### src/rtl/serial_subtractor.sv
// rtl/serial_subtractor.sv - bit-serial diff = sum_in - a_in, LSB first, start/ready in, done pulse out.
// Optional SERIAL_SUB_RANGE_CHECK_EN adds range_err (result is not a valid WIDTH-bit addend).
module serial_subtractor #(
  parameter int WIDTH = 8
) (
  input  logic             clk,
  input  logic             reset,
  input  logic             start,
  input  logic [WIDTH:0]   sum_in,
  input  logic [WIDTH-1:0] a_in,
  output logic             ready,
  output logic             done,
  output logic [WIDTH:0]   diff,
  output logic             borrow
`ifdef SERIAL_SUB_RANGE_CHECK_EN
  ,
  output logic             range_err
`endif
);

  localparam int CW = $clog2(WIDTH + 1);
  localparam logic [CW-1:0] LAST = CW'(WIDTH);

  typedef enum logic {IDLE, SHIFT} state_t;

  state_t          state_q, state_d;
  logic [CW-1:0]   cnt_q, cnt_d;
  logic [WIDTH:0]  min_q, min_d;
  logic [WIDTH:0]  sub_q, sub_d;
  logic [WIDTH:0]  res_q, res_d;
  logic            bor_q, bor_d;
  logic [WIDTH:0]  diff_q, diff_d;
  logic            borrow_q, borrow_d;
  logic            done_q, done_d;
  logic            bit_m, bit_s, bit_d, bor_next;
`ifdef SERIAL_SUB_RANGE_CHECK_EN
  logic            range_err_q, range_err_d;
`endif

  always_comb begin
    state_d  = state_q;
    cnt_d    = cnt_q;
    min_d    = min_q;
    sub_d    = sub_q;
    res_d    = res_q;
    bor_d    = bor_q;
    diff_d   = diff_q;
    borrow_d = borrow_q;
    done_d   = 1'b0;
`ifdef SERIAL_SUB_RANGE_CHECK_EN
    range_err_d = range_err_q;
`endif
    bit_m    = min_q[0];
    bit_s    = sub_q[0];
    bit_d    = bit_m ^ bit_s ^ bor_q;
    bor_next = (~bit_m & bit_s) | (~(bit_m ^ bit_s) & bor_q);

    case (state_q)
      IDLE: begin
        if (start) begin
          min_d   = sum_in;
          sub_d   = {1'b0, a_in};
          bor_d   = 1'b0;
          cnt_d   = '0;
          state_d = SHIFT;
        end
      end
      SHIFT: begin
        min_d = min_q >> 1;
        sub_d = sub_q >> 1;
        res_d = {bit_d, res_q[WIDTH:1]};
        bor_d = bor_next;
        cnt_d = cnt_q + CW'(1);
        // Final bit: publish the fully assembled result and free the unit.
        if (cnt_q == LAST) begin
          diff_d   = res_d;
          borrow_d = bor_next;
          done_d   = 1'b1;
          state_d  = IDLE;
`ifdef SERIAL_SUB_RANGE_CHECK_EN
          range_err_d = bor_next | bit_d;
`endif
        end
      end
      default: state_d = IDLE;
    endcase
  end

  always_ff @(posedge clk) begin
    if (reset) begin
      state_q  <= IDLE;
      cnt_q    <= '0;
      min_q    <= '0;
      sub_q    <= '0;
      res_q    <= '0;
      bor_q    <= 1'b0;
      diff_q   <= '0;
      borrow_q <= 1'b0;
      done_q   <= 1'b0;
`ifdef SERIAL_SUB_RANGE_CHECK_EN
      range_err_q <= 1'b0;
`endif
    end else begin
      state_q  <= state_d;
      cnt_q    <= cnt_d;
      min_q    <= min_d;
      sub_q    <= sub_d;
      res_q    <= res_d;
      bor_q    <= bor_d;
      diff_q   <= diff_d;
      borrow_q <= borrow_d;
      done_q   <= done_d;
`ifdef SERIAL_SUB_RANGE_CHECK_EN
      range_err_q <= range_err_d;
`endif
    end
  end

  assign ready  = (state_q == IDLE);
  assign done   = done_q;
  assign diff   = diff_q;
  assign borrow = borrow_q;
`ifdef SERIAL_SUB_RANGE_CHECK_EN
  assign range_err = range_err_q;
`endif

endmodule

### config.mk
export PLATFORM = asap7
export DESIGN_NAME = serial_subtractor
export DESIGN_NICKNAME = d
export VERILOG_FILES = /design/src/rtl/serial_subtractor.sv
export SDC_FILE = /design/constraint.sdc
export NUM_CORES = 1
export LEC_CHECK = 0
export BUFFER_PORTS_ARGS = -buffer_cell BUFx2_ASAP7_75t_R
export CAP_MARGIN = 20
export CORE_MARGIN = 1.5
export CORE_UTILIZATION = 42
export CORNER = TC
export DETAILED_ROUTE_END_ITERATION = 6
export SYNTH_ARGS = -nofsm -noshare
export SYNTH_HDL_FRONTEND = slang
export SYNTH_SLANG_ARGS = --single-unit
### constraint.sdc
# times in ps, capacitances in fF
create_clock -name clk -period 210 [get_ports clk]
set_input_delay 0 -clock clk [delete_from_list [all_inputs] [get_ports clk]]
set_output_delay 0 -clock clk [all_outputs]
set_load 0.5 [all_outputs]
==> impl_metrics.toml, run 1 <==
[outcome]
run_status = "finished, final reports clean"

[clock_tree]
clock_sinks = 42
htreeDepth = 2
clock-root-buffer = "BUFx2"
worstSkewPairLatency_ps = 54
tritoncts = "done"
clk_pin_slew_ps = 38
cts_made_buffers = 5
cts_buffer_depth = 2

[worst_hold_path]
hold_path_class = "in -> reg"

[grt]
grt_pass1_vias = 1937
grt_use_total = 0.0485
grt_max_degree = 39
grt_overflow_total = 0
grt_pass1_wl_um = 793

[place]
pre_cts_ws_ps = 8.61
routabilityCongestion = 0.507
hpwl_um = 328
placed_cell_area_um2 = 30.5
io_buffers = 31

[run]
drv_cap = 0

[yosys]
ys_seq_area_frac = 0.450
syn_area_um2 = 27.2
synth-simple-area-share = 0.177
synth_top_area_share = 0.450
ys_warn_count = 1
synth_compound_area_frac = 0.264
synth_cells = 196
synth_xor_area_frac = 0.00589
synth_comb_area_leader = "compound AO/OA/AOI/OAI gates"
synth-adder-area-share = 0.00749
synth_cell_type_count = 25
ys_top_cells_by_area = "DFFHQNx1, OA211x2, AOI211x1, NAND2x1, NOR2x1"
ys_ff_latch = 42
synthesis.nets = 217
synth_top_area_cell = "DFFHQNx1"
syn-mean-instance-area_um2 = 0.139

[sta]
max_freq_mhz = 5010
max_slew_margin = 0.682
setup_viol = 0
clock-skew-final_ps = 4.68
hold_viol = 0
final.setup.tns_ps = 0
setup_ws_ps = 10.4
finalMaxSlewViolations = 0
layout_min_cycle_time_ps = 200
rsz0062_at_grt = "no"
fin_crit_sh = 0.951
whs_ps = 2.12
worst_pin_slew_ps = 102

[finish]
stdcell_area_um2 = 33.8
areaGrowthSynthToFinish_pct = 24.1
final_net_count = 284
diodes = 0
final.fill_count = 347
final_util = 0.540
layout_common_cells = "BUFx2, DFFHQNx1, INVx1, NAND2x1, OA211x2"
drive_gt1_frac = 0.443
final_common_cell = "BUFx2"

[drt]
drc_errors = 0
first_pass_iters = 3
drt_wl_total_um = 481
wl_m4_um = 30
vias = 1952
routedWlPerCell_um = 1.49
wl_m3_um = 229
drt_iter0_drc = 53
m2Wirelength_um = 195
ant_nets = 0
viasPerCell = 6.06

[setup_path]
end_kind = "register"
slowest_delay_ps = 67
cp_max_fo = 2
cp_top_family = "flip-flops"
worst-path-buf-inv = 0
arrival_ps = 253
start_kind = "register"
worstPathRequired_ps = 263
crit_type = "reg -> reg"
path_cells = "FAx1, OR2x2, OA211x2"
crit_path_top_delay_cell = "DFFHQNx1"

[floorplanning]
io_pins = 32
start_util = 0.435
fp.dieW_um = 11.1
core_area_um2 = 62.6
die_y_um = 11.1
die-area_um2 = 122
rows = 29

[power_and_ir_drop]
power.leakage_uw = 0.0264
power_per_cell_area_nw_per_um2 = 13100
peakVddDrop_v = 0.00376
## final timing paths
| path | start | endpoint | slack, ps | cells after the start |
|---|---|---|---|---|
| hold / removal | a_in[2] | sub_q[2] | 2 | 5 |
| setup reg to reg | min_q[0] | res_q[8] | 10 | 3 |
| hold reg to reg | min_q[5] | min_q[4] | 54 | 1 |
| setup / recovery | min_q[0] | res_q[8] | 10 | 3 |
## cell type report
cell class                 instances  area (um2)  area share
tap                               58        1.69      0.0500
multi-input combinational        111        12.4       0.366
clock buffer                       7       0.510      0.0151
timing repair buffer              76        5.72       0.169
sequential                        42        12.2       0.362
clock inverter                     1      0.0729     0.00216
inverter                          27        1.20      0.0354
## repair_timing
item | in CTS | in global routing
setup buffers | 0 | 0
setup endpoints to repair | 0 | 1
hold buffers | 35 | 2
hold endpoints to repair | 21 | 2
resized for setup | 0 | 0
## registers in the layout (all words and copies together) (netlist names)
| register | cells |
|---|---|
| bor_q | 1 |
| borrow | 1 |
| cnt_q | 4 |
| diff | 9 |
| done | 1 |
| min_q | 9 |
| res_q | 8 |
| state_q | 1 |
| sub_q | 8 |
## per-stage QoR
stage          total power, uW  std cells
4_1_cts                    446        320
6_report                   444        322
5_1_grt                    458        322
2_1_floorplan              322        196
3_5_place_dp               333        277
3_3_place_gp               332        277
## where the power goes
group          leakage [uW]  switching [uW]  internal, uW
clock network      0.000554            74.9          35.6
registers           0.00938            8.12           250
logic                0.0165            36.6          39.7
## routing by layer
metal / share of wire / global-route usage / vias up
M6: 0 / 0 / 0
M7: 0 / 0 / -
M1: - / - / 805
M2: 0.41 / 0.0986 / 1035
M4: 0.062 / 0.0170 / 25
M3: 0.48 / 0.0982 / 87
M5: 0.052 / 0.0223 / 0
## kinds of logic (layout without fill, tap and decap cells)
| logic type | count (synthesis) | after routing |
|---|---|---|
| compound gates | 55 | 55 |
| simple gates | 54 | 54 |
| buf+inv | 43 | 111 |
| flops | 42 | 42 |
| fa+ha+maj | 1 | 1 |
| xor+xnor | 1 | 1 |
## synth_stat cells (all sizes together)
master   n
BUF     16
DFFHQN  42
OR2      1
AND2     1
NOR2    15
NAND2   26
OA21     3
OR3      2
AND4     2
INV     27
OR4      2
AOI211  15
AND3     5
FA       1
AOI21    1
XOR2     1
AO21     2
AO32    10
OA211   24
## worst register-to-register path, stage by stage (launching register included)
cell and delay (ps):
DFFHQNx1 67, FAx1 63, OR2x2 33, OA211x2 36
(Power assumes the default switching activity.)
==> inputs of run 2 (changes only) <==
--- a/config.mk
+++ b/config.mk
@@ -11,6 +11,7 @@
 export CORE_UTILIZATION = 42
 export CORNER = TC
 export DETAILED_ROUTE_END_ITERATION = 6
+export PLACE_DENSITY = 0.59
 export SYNTH_ARGS = -nofsm -noshare
 export SYNTH_HDL_FRONTEND = slang
 export SYNTH_SLANG_ARGS = --single-unit
==> impl_metrics.toml, run 2 (synthesized netlist as in run 1, its figures left out) <==
[clock_tree]
clock-root-buffer = "BUFx2"
tritoncts = "done"
clk_pin_slew_ps = 37
cts_setup_buffers = 0
htreeDepth = 2
clock_sinks = 42
cts_made_buffers = 5
worstSkewPairLatency_ps = 53
cts_buffer_depth = 2

[setup_path]
arrival_ps = 253
rrSetupSlack_ps = 11
path_cells = "INVx2, FAx1, OR2x2, OA211x2"
slowest_delay_ps = 60
r2r_cells = 4
start_kind = "register"
worstPathRequired_ps = 263
crit_type = "reg -> reg"
end_kind = "register"
cp_max_fo = 2
crit_path_top_delay_cell = "DFFHQNx1"
cp_top_family = "flip-flops"
worstSetupStartpoint = "bor_q"
r2r-start = "bor_q"
worstReg2RegEnd = "res_q[8]"
worst-path-stages = 4
crit_end = "res_q[8]"
worst-path-buf-inv = 1

[floorplanning]
io_pins = 32
rows = 29
die-area_um2 = 122
fp.dieW_um = 11.1
die_y_um = 11.1
start_util = 0.435
core_area_um2 = 62.6

[grt]
grt_pass1_wl_um = 813
grt_use_total = 0.0501
grt_max_degree = 39
grt_pass1_vias = 1818
grt_overflow_total = 0

[finish]
layout.cells.non_filler = 317
final_common_cell = "BUFx2"
drive_gt1_frac = 0.436
areaGrowthSynthToFinish_pct = 23.7
layout_common_cells = "BUFx2, DFFHQNx1, NAND2x1"
diodes = 0
final_util = 0.538
final_net_count = 279

[place]
routabilityCongestion = 0.504
io_buffers = 31
dp.cells = 278
hpwl_um = 330

[sta]
setup_viol = 0
finalMaxSlewViolations = 0
rsz0062_at_grt = "no"
layout_min_cycle_time_ps = 199
max_slew_margin = 0.688
whs_ps = 2.84
worst_pin_slew_ps = 99.8
clock-skew-final_ps = 4.84
max_freq_mhz = 5010
hold_viol = 0
fin_crit_sh = 0.950
final.setup.tns_ps = 0

[drt]
routedWlPerCell_um = 1.57
ant_nets = 0
drt_iter0_drc = 44
drt_wl_total_um = 499
vias = 1944
viasPerCell = 6.13
drc_errors = 0
first_pass_iters = 4

[outcome]
run_status = "finished, final reports clean"

[power_and_ir_drop]
power.leakage_uw = 0.0266
peakVddDrop_v = 0.00396
power_per_cell_area_nw_per_um2 = 13800

[worst_hold_path]
hold_path_class = "in -> reg"

[run]
drv_cap = 0
run 2: changes by cell type in the layout (fill, tap and decap cells not counted):
cell	before	now
BUFx6f	1	2
INVx3	1	0
BUFx2	75	68
BUFx10	0	1
INVx1	26	25
INVx2	1	2
BUFx4f	0	1
run 2: cell type report:
cell class / count / area [um2]
inverters: 27 / 1.21
repair buffers: 71 / 5.42
multi-input cells: 111 / 12.4
well taps: 58 / 1.69
fillers: 333 / 28.9
clock buffers: 8 / 0.758
flip-flops and latches: 42 / 12.2
run 2: worst min-delay path by stage:
stage               startpoint       end  slack [ps]  depth (start not counted)
floorplan            sum_in[8]  min_q[8]          22                          2
global placement       a_in[7]  sub_q[7]          40                          3
detailed placement     a_in[7]  sub_q[7]          41                          3
CTS                    a_in[2]  sub_q[2]         0.9                          5
global route           a_in[2]  sub_q[2]        0.05                          5
finish                 a_in[2]  sub_q[2]           3                          5
run 2: stage by stage:
step	worst slack (ps)	total power (uW)	instance area [um2]
2_1_floorplan	18.1	322	27.2
3_3_place_gp	16.3	333	30.7
3_5_place_dp	10.1	334	30.7
4_1_cts	4.89	466	33.5
5_1_grt	2.38	478	33.7
6_report	10.6	464	33.7
run 2: per-layer routing:
metal	track usage	routed length [um]	up-vias
M2	0.107	204	1034
M4	0.0209	32	29
M6	0	0	0
M7	0	0	-
M3	0.101	238	86
M5	0.0148	23	0
M1	-	-	795
run 2: worst min-delay path: cells and delay by family:
family | cells | cell delay [ps]
AO/OA/AOI/OAI | 2 | 33
buffers and inverters | 2 | 32
AND/OR/NAND/NOR | 1 | 10
run 2: repair_timing:
item,in CTS,in global routing
hold buffers,29,2
resized for setup,0,1
endpoints found under the hold margin,21,2
endpoints found under the setup margin,0,1
run 2: power by group:
group	internal (uW)	switching [uW]
sequential	250	8.87
clock	57.4	73.3
combinational	38.8	36.1
==> inputs of run 3 (changes only) <==
==> constraint.sdc (replaced) <==
# times in ps, capacitances in fF
create_clock -name clk -period 210 [get_ports clk]
set_input_delay 31.5 -clock clk [delete_from_list [all_inputs] [get_ports clk]]
set_output_delay 31.5 -clock clk [all_outputs]
set_load 0.5 [all_outputs]
==> impl_metrics.toml, run 3 (synthesized netlist as in run 1, its figures left out) <==
[outcome]
run_status = "finished, final reports clean"

[grt]
grt_overflow_total = 0
grt_use_total = 0.0496
grt_max_degree = 39
grt_pass1_vias = 1747
grt_pass1_wl_um = 800

[power_and_ir_drop]
combPwrFrac = 0.146
peakVddDrop_v = 0.00475
p_sw_frac = 0.252
seq_power_share = 0.556
p_total_uw = 464
power.leakage_uw = 0.0250
clockPowerShare = 0.297
p_int_uw = 347
power_per_cell_area_nw_per_um2 = 14600
netSwitchingPower_uw = 117

[drt]
routedWlPerCell_um = 1.66
wl_m3_um = 233
drt_iter0_drc = 56
wl_m4_um = 35
highest_layer = "M5"
vias = 1814
ant_nets = 0
viasPerCell = 6.26
m2Wirelength_um = 191
first_pass_iters = 4
drc_errors = 0
drt_wl_total_um = 481

[place]
pre_cts_ws_ps = 13.4
hpwl_um = 333
routabilityCongestion = 0.507
io_buffers = 31
dp.cells = 279

[sta]
layout_min_cycle_time_ps = 200
setup_ws_ps = 9.67
hold_viol = 0
finalMaxSlewViolations = 0
whs_ps = 7.54
worst_pin_slew_ps = 105
setup_viol = 0
rsz0062_at_grt = "no"
max_slew_margin = 0.673
final.setup.tns_ps = 0
fin_crit_sh = 0.954
clock-skew-final_ps = 4.84
max_freq_mhz = 4990

[run]
drv_cap = 0

[clock_tree]
clock-root-buffer = "BUFx2"
clock_sinks = 42
tritoncts = "done"
htreeDepth = 2
clk_pin_slew_ps = 36
cts_buffer_depth = 2
worstSkewPairLatency_ps = 54
cts_made_buffers = 5

[finish]
layout_common_cells = "DFFHQNx1, BUFx2, INVx1, NAND2x1, OA211x2"
drive_gt1_frac = 0.366
diodes = 0
layout.cells.non_filler = 290
final_common_cell = "DFFHQNx1"
final.fill_count = 338
final_net_count = 253
areaGrowthSynthToFinish_pct = 17.0

[floorplanning]
core_area_um2 = 62.6
io_pins = 32
start_util = 0.435
rows = 29
fp.dieW_um = 11.1
die-area_um2 = 122
die_y_um = 11.1

[setup_path]
worstPathRequired_ps = 264
start_kind = "register"
cp_max_fo = 2
crit_type = "reg -> reg"
end_kind = "register"
arrival_ps = 255

[worst_hold_path]
hold_path_class = "in -> reg"
[run 3: cell count changes in the layout (fill, tap and decap cells not counted)]
| cell | previous run | this run |
|---|---|---|
| BUFx2 | 68 | 37 |
| BUFx3 | 7 | 11 |
| BUFx10 | 1 | 2 |
| BUFx4f | 1 | 0 |
| INVx1 | 25 | 26 |
| INVx2 | 2 | 1 |
[run 3: through the flow]
stage               instance area, um2  utilization
global route                      31.9        0.509
floorplan                         27.2            -
CTS                               31.5        0.504
finish                            31.9        0.509
global placement                  30.7        0.491
detailed placement                30.7        0.491
[run 3: layout make-up]
class                   count  area [um2]  area share
inverters                  27        1.20      0.0375
well taps                  58        1.69      0.0531
multi-input cells         111        12.4       0.388
flip-flops and latches     42        12.2       0.384
clock buffers               7       0.773      0.0243
repair buffers             45        3.59       0.113
[run 3: timing repair]
action                                  CTS  global route
endpoints found under the setup margin    0             1
hold buffers                              0             0
resized for setup                         0             0
setup buffers                             0             3
[run 3: worst paths after layout]
path,startpoint,to,slack [ps],cells past startpoint
setup reg to reg,sub_q[0],res_q[8],10,4
hold / removal,sum_in[8],min_q[8],8,3
hold reg to reg,min_q[5],min_q[4],53,1
setup / recovery,sub_q[0],res_q[8],10,4
[run 3: critical path: stages (launching register included)]
cell	delay, ps
DFFHQNx1	60
INVx1	16
FAx1	58
OR2x2	32
OA211x2	36
[run 3: layer usage]
layer	vias to the layer above	track usage
M2	968	0.104
M3	82	0.0985
M5	0	0.0179
M4	22	0.0212
M6	0	0
M7	-	0
M1	742	-
[run 3: power groups by stage]
stage | combinational [uW] | sequential [uW] | clock [uW]
detailed placement | 65.8 | 268 | 0
finish | 67.9 | 258 | 138
floorplan | 54.4 | 268 | 0
CTS | 66.1 | 258 | 140
global route | 71.9 | 259 | 148
global placement | 65.0 | 268 | 0
